[src/rtl/phase_cap_pkg.sv]
`timescale 1ns/1ps
// phase_cap_pkg: shared FSM states, capture modes and helpers
// for the phase error capture block.
package phase_cap_pkg;

  typedef enum logic [1:0] {
    S_IDLE    = 2'd0,
    S_ARMED   = 2'd1,
    S_CAPTURE = 2'd2,
    S_READOUT = 2'd3
  } cap_state_e;

  localparam logic [1:0] MODE_CONT    = 2'd0;
  localparam logic [1:0] MODE_ONESHOT = 2'd1;
  localparam logic [1:0] MODE_TRIG    = 2'd2;

  // Magnitude of a sign-extended error; 32 bits so the most
  // negative code of any error width has a positive magnitude.
  function automatic logic [31:0] abs_err(input logic signed [31:0] e);
    return e[31] ? 32'(-e) : 32'(e);
  endfunction

endpackage

[src/rtl/ref_edge_sync.sv]
`timescale 1ns/1ps
// ref_edge_sync: brings an asynchronous reference clock into the
// local domain and emits a one-cycle pulse per rising edge.
module ref_edge_sync
  import phase_cap_pkg::*;
(
  input  logic clk_i,
  input  logic reset_i,
  input  logic async_i,
  output logic edge_o
);

  logic [2:0] sync_q;
  logic       edge_q;

  // Two sync flops, one history flop, registered edge pulse.
  always_ff @(posedge clk_i) begin
    if (reset_i) begin
      sync_q <= '0;
      edge_q <= 1'b0;
    end else begin
      sync_q <= {sync_q[1:0], async_i};
      edge_q <= sync_q[1] & ~sync_q[2];
    end
  end

  assign edge_o = edge_q;

endmodule

[src/rtl/phase_err_capture.sv]
`timescale 1ns/1ps
// phase_err_capture: per-ref-edge snapshots of ADPLL error words plus
// a period timestamp into a circular buffer, streamed out oldest-first.
module phase_err_capture
  import phase_cap_pkg::*;
#(
  parameter int CH       = 1,
  parameter int ERR_W    = 8,
  parameter int DEPTH    = 64,
  parameter int TS_W     = 10,
  parameter int LOCK_TOL = 2,
  parameter int LOCK_CNT = 16,
  parameter int TRIG_TH  = 20
) (
  input  logic                     fpga_clk_i,
  input  logic                     reset_i,
  input  logic                     enable_i,
  input  logic [1:0]               mode_i,
  input  logic                     arm_i,
  input  logic                     ref_clk_i,
  input  logic [CH*ERR_W-1:0]      error_i,
  input  logic                     rd_ready_i,
  output logic                     rd_valid_o,
  output logic [TS_W+CH*ERR_W-1:0] rd_data_o,
  output logic                     rd_last_o,
  output logic                     full_o,
  output logic                     overflow_o,
  output logic [CH-1:0]            locked_o,
  output logic [1:0]               state_o
);

  localparam int AW = $clog2(DEPTH);
  localparam int CW = AW + 1;
  localparam int DW = TS_W + CH*ERR_W;
  localparam int LW = $clog2(LOCK_CNT + 1);

  cap_state_e state_q, state_d;
  logic [1:0] mode_q, mode_d;
  logic [AW-1:0] wr_ptr_q, wr_ptr_d;
  logic [AW-1:0] rd_ptr_q, rd_ptr_d;
  logic [CW-1:0] count_q, count_d;
  logic [CW-1:0] rem_q, rem_d;
  logic full_q, full_d;
  logic ovf_q, ovf_d;
  logic [TS_W-1:0] ts_q, ts_d;
  logic rd_valid_q, rd_valid_d;
  logic rd_last_q, rd_last_d;
  logic [DW-1:0] rd_data_q;
  logic [LW-1:0] lock_cnt_q [CH];
  logic [LW-1:0] lock_cnt_d [CH];
  logic [CH-1:0] locked_q, locked_d;

  logic ref_edge, edge_en, trig_hit, we, rd_load;
  logic signed [ERR_W-1:0] ech;
  logic [31:0] mag [CH];
  logic [DW-1:0] mem [DEPTH];

  ref_edge_sync u_sync (
    .clk_i   (fpga_clk_i),
    .reset_i (reset_i),
    .async_i (ref_clk_i),
    .edge_o  (ref_edge)
  );

  assign edge_en = ref_edge & enable_i;

  // Per-channel magnitudes feed both the trigger and lock checks.
  always_comb begin
    trig_hit = 1'b0;
    ech      = '0;
    for (int c = 0; c < CH; c++) begin
      ech      = error_i[c*ERR_W +: ERR_W];
      mag[c]   = abs_err(32'(ech));
      trig_hit = trig_hit | (mag[c] > 32'(TRIG_TH));
    end
  end

  // Timestamp restarts at each accepted edge and saturates.
  always_comb begin
    if (edge_en)
      ts_d = TS_W'(1);
    else if (&ts_q)
      ts_d = ts_q;
    else
      ts_d = ts_q + TS_W'(1);
  end

  // Lock detector: run of in-tolerance edges, any miss clears it.
  always_comb begin
    locked_d = locked_q;
    for (int c = 0; c < CH; c++) begin
      lock_cnt_d[c] = lock_cnt_q[c];
      if (edge_en) begin
        if (mag[c] <= 32'(LOCK_TOL)) begin
          if (lock_cnt_q[c] != LW'(LOCK_CNT))
            lock_cnt_d[c] = lock_cnt_q[c] + LW'(1);
          locked_d[c] = (lock_cnt_d[c] == LW'(LOCK_CNT));
        end else begin
          lock_cnt_d[c] = '0;
          locked_d[c]   = 1'b0;
        end
      end
    end
  end

  // Capture/readout FSM with buffer pointer bookkeeping.
  always_comb begin
    state_d    = state_q;
    mode_d     = mode_q;
    wr_ptr_d   = wr_ptr_q;
    rd_ptr_d   = rd_ptr_q;
    count_d    = count_q;
    rem_d      = rem_q;
    full_d     = full_q;
    ovf_d      = ovf_q;
    rd_valid_d = rd_valid_q;
    rd_last_d  = rd_last_q;
    we         = 1'b0;
    rd_load    = 1'b0;
    unique case (state_q)
      S_IDLE: begin
        if (arm_i) begin
          mode_d   = (mode_i == MODE_CONT || mode_i == MODE_TRIG) ?
                     mode_i : MODE_ONESHOT;
          wr_ptr_d = '0;
          count_d  = '0;
          full_d   = 1'b0;
          ovf_d    = 1'b0;
          state_d  = (mode_i == MODE_TRIG) ? S_ARMED : S_CAPTURE;
        end
      end
      S_ARMED: begin
        if (edge_en && trig_hit) begin
          we      = 1'b1;
          state_d = S_CAPTURE;
        end
      end
      S_CAPTURE: begin
        if (edge_en) begin
          we = 1'b1;
          if (mode_q != MODE_CONT && count_q == CW'(DEPTH - 1))
            state_d = S_READOUT;
        end
        if (mode_q == MODE_CONT && arm_i)
          state_d = S_READOUT;
      end
      S_READOUT: begin
        if (rd_valid_q && rd_ready_i && rd_last_q) begin
          rd_valid_d = 1'b0;
          rd_last_d  = 1'b0;
          state_d    = S_IDLE;
        end else if (rem_q != '0 && (!rd_valid_q || rd_ready_i)) begin
          rd_load    = 1'b1;
          rd_valid_d = 1'b1;
          rd_last_d  = (rem_q == CW'(1));
          rd_ptr_d   = rd_ptr_q + AW'(1);
          rem_d      = rem_q - CW'(1);
        end else if (rd_valid_q && rd_ready_i) begin
          rd_valid_d = 1'b0;
        end else if (rem_q == '0 && !rd_valid_q) begin
          state_d = S_IDLE;
        end
      end
      default: state_d = S_IDLE;
    endcase
    if (we) begin
      wr_ptr_d = wr_ptr_q + AW'(1);
      if (count_q == CW'(DEPTH))
        ovf_d = 1'b1;
      else
        count_d = count_q + CW'(1);
      if (count_q >= CW'(DEPTH - 1))
        full_d = 1'b1;
    end
    if (state_q != S_READOUT && state_d == S_READOUT) begin
      rd_ptr_d = wr_ptr_d - count_d[AW-1:0];
      rem_d    = count_d;
    end
  end

  // State and control registers.
  always_ff @(posedge fpga_clk_i) begin
    if (reset_i) begin
      state_q    <= S_IDLE;
      mode_q     <= MODE_CONT;
      wr_ptr_q   <= '0;
      rd_ptr_q   <= '0;
      count_q    <= '0;
      rem_q      <= '0;
      full_q     <= 1'b0;
      ovf_q      <= 1'b0;
      ts_q       <= '0;
      rd_valid_q <= 1'b0;
      rd_last_q  <= 1'b0;
      locked_q   <= '0;
      for (int c = 0; c < CH; c++)
        lock_cnt_q[c] <= '0;
    end else begin
      state_q    <= state_d;
      mode_q     <= mode_d;
      wr_ptr_q   <= wr_ptr_d;
      rd_ptr_q   <= rd_ptr_d;
      count_q    <= count_d;
      rem_q      <= rem_d;
      full_q     <= full_d;
      ovf_q      <= ovf_d;
      ts_q       <= ts_d;
      rd_valid_q <= rd_valid_d;
      rd_last_q  <= rd_last_d;
      locked_q   <= locked_d;
      for (int c = 0; c < CH; c++)
        lock_cnt_q[c] <= lock_cnt_d[c];
    end
  end

  // Buffer write port; contents are not cleared by reset.
  always_ff @(posedge fpga_clk_i) begin
    if (we)
      mem[wr_ptr_q] <= {ts_q, error_i};
  end

  // Buffer read port registered straight into the output word.
  always_ff @(posedge fpga_clk_i) begin
    if (reset_i)
      rd_data_q <= '0;
    else if (rd_load)
      rd_data_q <= mem[rd_ptr_q];
  end

  assign rd_valid_o = rd_valid_q;
  assign rd_data_o  = rd_data_q;
  assign rd_last_o  = rd_last_q;
  assign full_o     = full_q;
  assign overflow_o = ovf_q;
  assign locked_o   = locked_q;
  assign state_o    = state_q;

endmodule

[config.mk]
export PLATFORM = ihp-sg13g2
export DESIGN_NAME = phase_err_capture
export DESIGN_NICKNAME = d
export VERILOG_FILES = /design/src/rtl/phase_cap_pkg.sv /design/src/rtl/ref_edge_sync.sv /design/src/rtl/phase_err_capture.sv
export SDC_FILE = /design/constraint.sdc
export NUM_CORES = 1
export LEC_CHECK = 0
export BUFFER_PORTS_ARGS = -buffer_cell sg13g2_buf_2
export CAP_MARGIN = 20
export CELL_PAD_IN_SITES_DETAIL_PLACEMENT = 1
export CELL_PAD_IN_SITES_GLOBAL_PLACEMENT = 1
export CORE_MARGIN = 25
export CORE_UTILIZATION = 55
export CTS_BUF_LIST = sg13g2_buf_16
export CTS_CLUSTER_SIZE = 7
export DETAILED_ROUTE_END_ITERATION = 12
export HOLD_SLACK_MARGIN = 0.03
export PLACE_DENSITY_LB_ADDON = 0.1
export SLEW_MARGIN = 20
export SYNTH_ARGS = -nofsm -noshare
export SYNTH_HDL_FRONTEND = slang
export SYNTH_SLANG_ARGS = --single-unit
[constraint.sdc]
create_clock -name fpga_clk_i -period 5.3 [get_ports fpga_clk_i]
set_input_delay 1.325 -clock fpga_clk_i [delete_from_list [all_inputs] [get_ports fpga_clk_i]]
set_output_delay 1.325 -clock fpga_clk_i [all_outputs]
set_load 0.1 [all_outputs]
==> results by group, run 1 <==
Synth
  – Most common cell in the netlist: dfrbpq_1
  – Post-synthesis xor/xnor area fraction: 0.359%
  – Simple-Gate Fraction of Synth Area: under 10%
  – Sequential share of the synthesized area: 57.1%
  – Count of different cell masters after synthesis: 36
  – Mean Syn Cell Area: 25.9 um2
  – Largest family of logic cells by synthesized area: multiplexers
  – Syn Inst Count: between 4000 and 5000
  – Ys Warns: 1
  – Post-synthesis mux area share: 30.5%
  – Synth area leader: dfrbpq_1
  – Synth Register Bits: 1224
  – Post-synthesis compound-gate area fraction: 3.14%
  – Post-synthesis cell area: between 100000 and 150000 um2
  – Top cells by area, synth: dfrbpq_1 (57%), mux2_1 (19%), mux4_1 (12%)
  – Synth cell count leaders: dfrbpq_1 (1224), mux2_1 (1088), mux4_1 (321)
  – Primary FF master, synth: dfrbpq_1
  – Yosys top cell area share: 57.1%

Worst setup path
  – Startpoint types: primary input
  – Most numerous cell on the critical path: buf_1
  – Top delay family on crit path: buffers and inverters
  – Nature of the critical path endpoint: register
  – Critical path arrival: around 4100 ps
  – Critical Path RT: 5600 ps
  – Worst path bufs/invs: 5
  – Crit path max fanout: 8
  – Critical-path top delay cell: nand4_1
  – Critical path type: in -> reg
  – CP max stage delay: 630 ps
  – Worst path cell trace: buf_2 > buf_1 > xnor2_1 > o21ai_1 > a21oi_2 > a21oi_2 > nand2_1 > nor3_1 > buf_1 > nand4_1 > buf_1 > buf_1 > mux2_1

Timing
  – Setup total negative slack: 0 ps
  – Least-Margin Pin Slew: 894 ps
  – Max-fanout violation count: 1
  – Slew Limit Headroom: 64.4%
  – Clock skew: 14.6 ps
  – Worst Setup Slack, final: between 1000 and 1500 ps
  – Hold Fails Final Rpt: 0
  – Final hold slack: approximately 230 ps
  – Fmax: 263 MHz
  – Final Slew Violations: 0
  – Fin crit share: 71.9%
  – Post-layout min period: 3810 ps
  – RSZ-0062 raised after global routing: no
  – Finish-stage setup viols: 0

Die
  – Die area: 237000 um2
  – Starting Density: a little under three fifths
  – Area of the core: 190000 um2
  – Tapcells: 0
  – Chip height: 487 um
  – Num rows: 115
  – Top Ports: 41
  – Die X: about 500 um

Job
  – Max-Cap Viols: 0

Run status
  – Failing checks: max-fanout violations
  – Status: finished, violations left

Global routing
  – First-pass GRT wire length: 334000 um
  – GRT Total Usage: 12.5%
  – Grt ovf: 0
  – Initial antenna violation count: 0
  – Via count of the first global-routing pass: 38800
  – Largest net degree at the start of global routing: 17

Drt
  – Routed WL: 231000 um
  – Via count: between 30000 and 40000
  – DRC viols: 0
  – Detailed-route vias per instance: between 6 and 7
  – Final ANT Viol Nets: 0
  – Pre-antenna DRT Iters: 5
  – Metal2 WL: 119000 um
  – Routed wire length on Metal4: approximately 4400 um
  – WL Metal3: 107000 um
  – Initial drt markers: 1646
  – Routed len/inst: between 40 and 50 um

Clocking
  – CTS root buf: buf_16
  – CTS buffer count: around 220
  – CTS tree: done
  – Clock Path Buffers: 4
  – Hold-fix buffers at CTS: 0
  – Number of H-tree levels: 5
  – Postcts setup bufs: 0
  – Clk Latency, worst-skew pair: roughly 430 ps
  – Worst-path clk slew: around 20 ps
  – Sink Count: 1224
  – Post-CTS sizing: 0

Placement
  – Post-DP HPWL: around 170000 um
  – Routability Congestion: between 0.4 and 0.5
  – PortBufs: 40
  – DP Worst Slack: 1140 ps

Power and ir drop
  – P per Cell Area: 189 nW/um2
  – Power consumption: 23.4 mW
  – Lkg Pwr: approximately 4500 nW
  – Peak supply drop: 4.78 mV

Layout
  – Final Util: between 60 and 70%
  – Syn-to-layout area delta: 18.3%
  – Layout cell share with drive strength beyond 1: roughly 5.6%
  – Ant diodes: 0
  – Nets: 5613

Hold path
  – Hold Path Class: reg -> reg
-- cell usage in the layout (no fill, tap or decap), drive strengths merged --
cell       n
a21o       7
nand3b     4
nand2b    31
and4       4
nand4     11
xnor2     17
mux2    1088
dfrbpq  1224
nand2    247
nor3      16
nor4       6
nor2b     29
buf      824
nand3     31
and2      23
tiehi   1224
or2        8
a21oi     78
o21ai    195
nor2     128
or4        2
mux4     321
and3       3
a22oi     33
xor2       9
a221oi    24
inv       24
-- final cells by class --
class,instances,area (um2)
Fill cell,9975,65500
Sequential cell,1224,60000
Multi-Input combinational cell,2315,40000
Clock buffer,239,10800
Tie cell,1224,8880
Timing Repair Buffer,585,4370
Inverter,23,129
Clock inverter,1,5.44
-- cells by family (layout without fill, tap and decap cells) --
kind of cell / Yosys count / after routing
compound gates: 337 / 337
simple gates: 543 / 543
xor+xnor: 26 / 26
buf+inv: 511 / 848
flops: 1224 / 1224
other cells: 1 / 1224
mux: 1409 / 1409
-- worst register-to-register path: cells and delay by family, from the launching register on --
| family | cells | stage delay, ps |
|---|---|---|
| multiplexers | 2 | 550 |
| AND/OR/NAND/NOR | 2 | 130 |
| buffers and inverters | 4 | 1410 |
| flip-flops | 1 | 390 |
| AO/OA/AOI/OAI | 4 | 690 |
-- routing by layer --
metal   GRT usage (%)  up-vias  share of wire (%)
Metal1              -    17800                  -
Metal2           29.3    17000                 52
Metal3           21.1      489                 46
Metal4          0.173       10                1.9
Metal5              0        -              0.060
-- where the power goes --
part	switching (mW)	internal [mW]	total (mW)
sequential	0.0252	12.6	12.6
combinational	0.605	0.643	1.25
clock	3.05	6.55	9.61
total	3.69	19.8	23.4
-- flip-flops by register name (all words and copies together) (netlist names), 2 cells and up --
| signal | cells |
|---|---|
| mem | 1152 |
| rd_data_o | 18 |
| ts_q | 10 |
| count_q | 7 |
| rem_q | 7 |
| rd_ptr_q | 6 |
| wr_ptr_q | 6 |
| lock_cnt_q | 5 |
| u_sync.sync_q | 3 |
| mode_q | 2 |
| state_o | 2 |
-- worst paths after layout --
check                                                 start                        end  slack, ps  cells past startpoint
worst min register to register  u_sync.sync_q[2]$_SDFF_PP0_   u_sync.edge_o$_SDFF_PP0_        230                      1
worst max-delay path                             error_i[2]      mem[61][15]$_DFFE_PP_       1490                     13
worst min-delay path            u_sync.sync_q[2]$_SDFF_PP0_   u_sync.edge_o$_SDFF_PP0_        230                      1
worst max register to register     rd_ptr_q[2]$_SDFFE_PP0P_  rd_data_o[3]$_SDFFE_PP0P_       2010                     12
-- per-stage QoR --
step           area (um2)  cells
2_1_floorplan      114000   5274
3_3_place_gp       113000   5371
3_5_place_dp       113000   5371
4_1_cts            124000   5611
5_1_grt            124000   5611
6_report           124000   5611
(Power assumes the default switching activity.)
==> run 2, diff against run 1 <==
--- a/config.mk
+++ b/config.mk
@@ -10,7 +10,7 @@
 export CELL_PAD_IN_SITES_DETAIL_PLACEMENT = 1
 export CELL_PAD_IN_SITES_GLOBAL_PLACEMENT = 1
 export CORE_MARGIN = 25
-export CORE_UTILIZATION = 55
+export CORE_UTILIZATION = 49
 export CTS_BUF_LIST = sg13g2_buf_16
 export CTS_CLUSTER_SIZE = 7
 export DETAILED_ROUTE_END_ITERATION = 12
==> constraint.sdc (replaced) <==
create_clock -name fpga_clk_i -period 3.2 [get_ports fpga_clk_i]
set_input_delay 0.8 -clock fpga_clk_i [delete_from_list [all_inputs] [get_ports fpga_clk_i]]
set_output_delay 0.8 -clock fpga_clk_i [all_outputs]
set_load 0.1 [all_outputs]
==> results by group, run 2 (synthesis results as in run 1) <==
Clocking
  – Clk Latency, worst-skew pair: 430 ps (about the same)
  – CTS tree: done
  – Number of H-tree levels: 5 (unchanged)
  – Worst-path clk slew: 20 ps (about the same)
  – Sink Count: 1224 (unchanged)
  – CTS buffer count: 224 (unchanged)
  – Postcts setup bufs: 0 (unchanged)
  – CTS root buf: buf_16
  – Post-CTS sizing: 0 (unchanged)
  – Clock Path Buffers: 4 (unchanged)
  – Hold-fix buffers at CTS: 0 (unchanged)

Layout
  – Most flops, register: mem
  – Max FFs per register: 1152 (unchanged)
  – Layout cell share with drive strength beyond 1: 8.03% (+2.4 points)
  – Syn-to-layout area delta: 19.5%
  – Nets: 5695 (+1.5%)
  – # fillers: 11800 (+18%)
  – Most frequent cells in the layout: dfrbpq_1 (1224), tiehi (1224), mux2_1 (1088)
  – Final Util: 58.9% (-6.6 points)
  – Final cell count without fillers: 5695 (+1.5%)

Placement
  – Placed insts: 5453 (+1.5%)
  – DP Worst Slack: 137 ps (-998 ps)
  – Post-DP HPWL: 177000 um (+3.6%)
  – Routability Congestion: 0.497 (+1.0%)
  – PortBufs: 40 (unchanged)

Drt
  – Routed WL: 235000 um (+1.6%)
  – Metal2 WL: 120000 um (+1.0%)
  – Detailed-route vias per instance: 6.19 (-1.8%)
  – Pre-antenna DRT Iters: 5 (unchanged)
  – Final ANT Viol Nets: 0 (unchanged)
  – Via count: 35200 (-0.34%)
  – Routed len/inst: 41.2 um (about the same)
  – WL Metal3: 110000 um (+2.5%)
  – DRC viols: 0 (unchanged)
  – Initial drt markers: 1550 (-5.8%)
  – Routed wire length on Metal4: 3650 um (-17%)

Worst setup path
  – Top delay family on crit path: simple AND/OR/NAND/NOR gates
  – Worst path cell trace: buf_2 > or4_2 > nand4_1 > a21oi_2 > a21oi_2 > nand2_1 > nor3_1 > buf_2 > nand2_1 > buf_2 > mux2_1
  – Nature of the critical path endpoint: register
  – Critical path type: in -> reg
  – Critical Path RT: 3500 ps (-2100 ps)
  – Critical path arrival: 2960 ps (-1150 ps)
  – Startpoint types: primary input
  – Worst path bufs/invs: 3 (-2)
  – Critical-path top delay cell: nand2_1
  – CP max stage delay: 540 ps (-90 ps)
  – Most numerous cell on the critical path: buf_2
  – Crit path max fanout: 8 (unchanged)

Timing
  – Fmax: 376 MHz
  – Slew Limit Headroom: 75.3% (+11 points)
  – Max-fanout violation count: 1 (unchanged)
  – Post-layout min period: 2660 ps
  – Least-Margin Pin Slew: 619 ps (-275 ps)
  – Final hold slack: 234 ps (+1.26 ps)
  – RSZ-0062 raised after global routing: no
  – Setup total negative slack: 0 ps (unchanged)
  – Clock skew: 13.1 ps (-1.53 ps)
  – Hold Fails Final Rpt: 0 (unchanged)
  – Finish-stage setup viols: 0 (unchanged)
  – Final Slew Violations: 0 (unchanged)
  – Worst Setup Slack, final: 542 ps (-950 ps)
  – Fin crit share: 83.1%

Power and ir drop
  – Lkg Pwr: 5870 nW (+32%)
  – P per Cell Area: 310 nW/um2 (+64%)
  – Peak supply drop: 11.2 mV (+130%)

Die
  – Tapcells: 0 (unchanged)
  – Starting Density: 49.3% (-6.1 points)
  – Num rows: 122 (+6.1%)
  – Top Ports: 41 (unchanged)
  – Die area: 263000 um2 (+11%)
  – Area of the core: 213000 um2 (+12%)
  – Chip height: 513 um (+5.3%)
  – Die X: 513 um (+5.3%)

Job
  – Max-Cap Viols: 0 (unchanged)

Global routing
  – First-pass GRT wire length: 336000 um (+0.58%)
  – Largest net degree at the start of global routing: 17 (unchanged)
  – Initial antenna violation count: 3 (+3)
  – Via count of the first global-routing pass: 39100 (+0.91%)
  – GRT Total Usage: 11.3% (-1.2 points)
  – Grt ovf: 0 (unchanged)

Run status
  – Failing checks: max-fanout violations
  – Status: finished, violations left

Hold path
  – Hold Path Class: reg -> reg
## run 2: per-stage QoR
stage                     total power [mW]  cell area (um2)
after floorplan                       22.6           114000
after global placement                23.1           115000
after detailed placement              23.1           115000
after CTS                             38.9           125000
after global routing                  39.6           125000
final                                 38.9           125000
## run 2: final timing paths
path	startpoint	to	slack, ps	cells past startpoint
max	error_i[2]	mem[28][15]$_DFFE_PP_	540	11
min	u_sync.sync_q[2]$_SDFF_PP0_	u_sync.edge_o$_SDFF_PP0_	230	1
max reg2reg	rd_ptr_q[2]$_SDFFE_PP0P_	rd_data_o[5]$_SDFFE_PP0P_	560	10
min reg2reg	u_sync.sync_q[2]$_SDFF_PP0_	u_sync.edge_o$_SDFF_PP0_	230	1
## run 2: area by class of cell
cell class	count	area (um2)	area share, %
antenna	2	10.9	0.00867
clock buffer	239	10800	8.64
clock inverter	1	5.44	0.00434
inverter	23	129	0.103
multi-input combinational	2315	40000	31.9
sequential	1224	60000	47.8
tie	1224	8880	7.08
timing repair buffer	667	5670	4.52
## run 2: where the power goes
part	total [mW]	switching, mW	internal (mW)
combinational	2.12	1.03	1.09
sequential	20.8	0.0429	20.8
clock	15.9	5.08	10.8
## run 2: metal layers
layer   share of wire [%]  up-vias  global-route usage (%)
Metal3                 47      384                    19.3
Metal1                  -    18000                       -
Metal5               0.29        -                   0.105
Metal2                 51    16800                    26.0
Metal4                1.6       22                   0.217
==> run 3, diff against run 2 <==
--- a/config.mk
+++ b/config.mk
@@ -10,7 +10,7 @@
 export CELL_PAD_IN_SITES_DETAIL_PLACEMENT = 1
 export CELL_PAD_IN_SITES_GLOBAL_PLACEMENT = 1
 export CORE_MARGIN = 25
-export CORE_UTILIZATION = 49
+export CORE_UTILIZATION = 54
 export CTS_BUF_LIST = sg13g2_buf_16
 export CTS_CLUSTER_SIZE = 7
 export DETAILED_ROUTE_END_ITERATION = 12
==> constraint.sdc (replaced) <==
create_clock -name fpga_clk_i -period 2.6 [get_ports fpga_clk_i]
set_input_delay 0.65 -clock fpga_clk_i [delete_from_list [all_inputs] [get_ports fpga_clk_i]]
set_output_delay 0.65 -clock fpga_clk_i [all_outputs]
set_load 0.1 [all_outputs]
==> results by group, run 3 (synthesis results as in run 1) <==
Run status
  – Status: finished, violations left
  – Failing checks: max-fanout violations

Drt
  – Initial drt markers: 1729 (+12%)
  – WL Metal3: 109000 um (-0.55%)
  – Via count: 35500 (+0.86%)
  – Metal2 WL: 121000 um (+0.29%)
  – Detailed-route vias per instance: 6.19 (about the same)
  – Routed wire length on Metal4: 3680 um (+0.60%)
  – Final ANT Viol Nets: 0 (unchanged)
  – Pre-antenna DRT Iters: 5 (unchanged)
  – Routed WL: 234000 um (-0.37%)
  – DRC viols: 0 (unchanged)
  – Routed len/inst: 40.7 um (-1.2%)

Worst setup path
  – Setup crit end: rd_data_o[3]$_SDFFE_PP0P_
  – CP startpoint: rd_ptr_q[2]$_SDFFE_PP0P_
  – Cell count of the worst reg-to-reg path: 11 (+1)
  – CP max stage delay: 420 ps (-120 ps)
  – FF-to-FF End: rd_data_o[3]$_SDFFE_PP0P_
  – Critical path type: reg -> reg
  – Crit path max fanout: 8 (unchanged)
  – Critical Path RT: 2890 ps (-610 ps)
  – Critical path depth in cells: 11 (unchanged)
  – FF-to-FF Start: rd_ptr_q[2]$_SDFFE_PP0P_
  – Nature of the critical path endpoint: register
  – Startpoint types: register
  – Critical path arrival: 2670 ps (-290 ps)
  – Top delay family on crit path: compound AO/OA/AOI/OAI gates
  – Register-to-register setup slack: 220 ps (-340 ps)
  – Worst path cell trace: buf_8 > buf_4 > buf_4 > and2_1 > a21oi_1 > o21ai_1 > a221oi_1 > o21ai_1 > mux4_1 > nand2_1 > a21oi_1
  – Worst path bufs/invs: 3 (unchanged)
  – Critical-path top delay cell: dfrbpq_1

Global routing
  – First-pass GRT wire length: 337000 um (+0.52%)
  – Via count of the first global-routing pass: 39100 (+0.049%)
  – GRT Total Usage: 12.3% (+1.0 points)
  – Initial antenna violation count: 2 (-1)
  – Grt ovf: 0 (unchanged)
  – Largest net degree at the start of global routing: 17 (unchanged)

Placement
  – PortBufs: 40 (unchanged)
  – Post-DP HPWL: 174000 um (-1.5%)
  – DP Worst Slack: -43.8 ps (-181 ps)
  – Placed insts: 5503 (+0.92%)
  – Routability Congestion: 0.480 (-3.4%)
  – Post-DP Area: 116000 um2 (+1.5%)

Power and ir drop
  – Switching pwr: 7.55 mW (+23%)
  – Clock network power share: 40.9% (about the same)
  – Comb pwr share: 5.5% (about the same)
  – Power consumption: 47.9 mW (+23%)
  – Sw Ratio: 15.8% (-0.051 points)
  – Power share of the sequential group: 53.6% (about the same)
  – Peak supply drop: 7.69 mV (-32%)
  – P_int: 40.3 mW (+23%)
  – P per Cell Area: 377 nW/um2 (+21%)
  – Lkg Pwr: 4530 nW (-23%)

Timing
  – Final Slew Violations: 0 (unchanged)
  – Max-fanout violation count: 1 (unchanged)
  – Worst Setup Slack, final: 221 ps (-321 ps)
  – Least-Margin Pin Slew: 572 ps (-46.9 ps)
  – Finish-stage setup viols: 0 (unchanged)
  – Fmax: 420 MHz
  – Post-layout min period: 2380 ps
  – RSZ-0062 raised after global routing: no
  – Clock skew: 11.3 ps (-1.82 ps)
  – Fin crit share: about nine tenths
  – Slew Limit Headroom: 77.2% (+1.9 points)
  – Hold Fails Final Rpt: 0 (unchanged)

Layout
  – Max FFs per register: 1152 (unchanged)
  – Cell area after layout: 127000 um2 (+1.4%)
  – Most frequent cells in the layout: tiehi (1224), dfrbpq_1 (1222), mux2_1 (1088)
  – Nets: 5745 (+0.88%)
  – Most flops, register: mem
  – Syn-to-layout area delta: 21.2%
  – Ant diodes: 0 (-2)
  – Final cell count without fillers: 5743 (+0.84%)
  – Most common cell after layout, fill and taps aside: tiehi
  – Layout cell share with drive strength beyond 1: 9.84% (+1.8 points)
  – Final Util: 65.9% (+7.0 points)
  – # fillers: 10200 (-14%)

Job
  – Max-Cap Viols: 0 (unchanged)

Clocking
  – Clock Path Buffers: 4 (unchanged)
  – CTS buffer count: 224 (unchanged)
  – Clk Latency, worst-skew pair: 430 ps (about the same)
  – Sink Count: 1224 (unchanged)
  – CTS root buf: buf_16
  – Worst-path clk slew: 20 ps (about the same)
  – Hold-fix buffers at CTS: 0 (unchanged)
  – CTS tree: done
  – Number of H-tree levels: 5 (unchanged)

Die
  – Area of the core: 193000 um2 (-9.5%)
  – Die area: 241000 um2 (-8.4%)
  – Tapcells: 0 (unchanged)
  – Starting Density: 54.4% (+5.1 points)
  – Chip height: 491 um (-4.3%)
  – Top Ports: 41 (unchanged)
  – Num rows: 116 (-4.9%)
  – Die X: 491 um (-4.3%)

Hold path
  – Hold Path Class: reg -> reg
[run 3: metal layers]
metal   global-route usage (%)  vias up  part of all wire [%]
Metal5                       0        -                 0.021
Metal4                   0.140        6                   1.6
Metal3                    21.0      437                    47
Metal2                    28.8    17000                    52
Metal1                       -    18100                     -
[run 3: through the flow]
step	setup TNS, ps	hold slack, ps
6_report	0	230
5_1_grt	0	247
4_1_cts	0	236
3_5_place_dp	-681	230
3_3_place_gp	-694	225
2_1_floorplan	0	214
[run 3: area by class of cell]
cell class	count	area, um2	share of cell area (%)
inverters	23	129	0.101
multi-input cells	2315	40000	31.4
repair buffers	717	7380	5.81
flip-flops and latches	1224	60000	47.1
clock buffers	239	10800	8.52
tie cells	1224	8880	6.98
clock inverters	1	5.44	0.00428
[run 3: worst min-delay path by stage]
stage | start | slack [ps] | end | cells past startpoint
2_1_floorplan | u_sync.sync_q[2]$_SDFF_PP0_ | 210 | u_sync.edge_o$_SDFF_PP0_ | 1
3_3_place_gp | u_sync.sync_q[2]$_SDFF_PP0_ | 220 | u_sync.edge_o$_SDFF_PP0_ | 1
3_5_place_dp | u_sync.sync_q[2]$_SDFF_PP0_ | 230 | u_sync.edge_o$_SDFF_PP0_ | 1
4_1_cts | u_sync.sync_q[2]$_SDFF_PP0_ | 240 | u_sync.edge_o$_SDFF_PP0_ | 1
5_1_grt | u_sync.sync_q[2]$_SDFF_PP0_ | 250 | u_sync.edge_o$_SDFF_PP0_ | 1
6_report | u_sync.sync_q[2]$_SDFF_PP0_ | 230 | u_sync.edge_o$_SDFF_PP0_ | 1
[run 3: worst reg2reg max path, stage by stage (launching register included)]
cell,delay (ps)
dfrbpq_1,420
buf_8,210
buf_4,150
buf_4,160
and2_1,130
a21oi_1,40
o21ai_1,150
a221oi_1,190
o21ai_1,250
mux4_1,330
nand2_1,120
a21oi_1,90
[run 3: repair_timing]
item                       CTS  global route
setup endpoints to repair    1             2
setup buffers                0             0
gates resized for setup      1             1
[run 3: power by group through the flow]
stage	sequential [mW]	clock, mW	combinational, mW
after floorplan	25.8	0	1.95
after global placement	25.9	0	2.58
after detailed placement	25.9	0	2.59
after CTS	25.7	19.6	2.60
after global routing	25.7	20.3	2.79
final	25.7	19.6	2.65
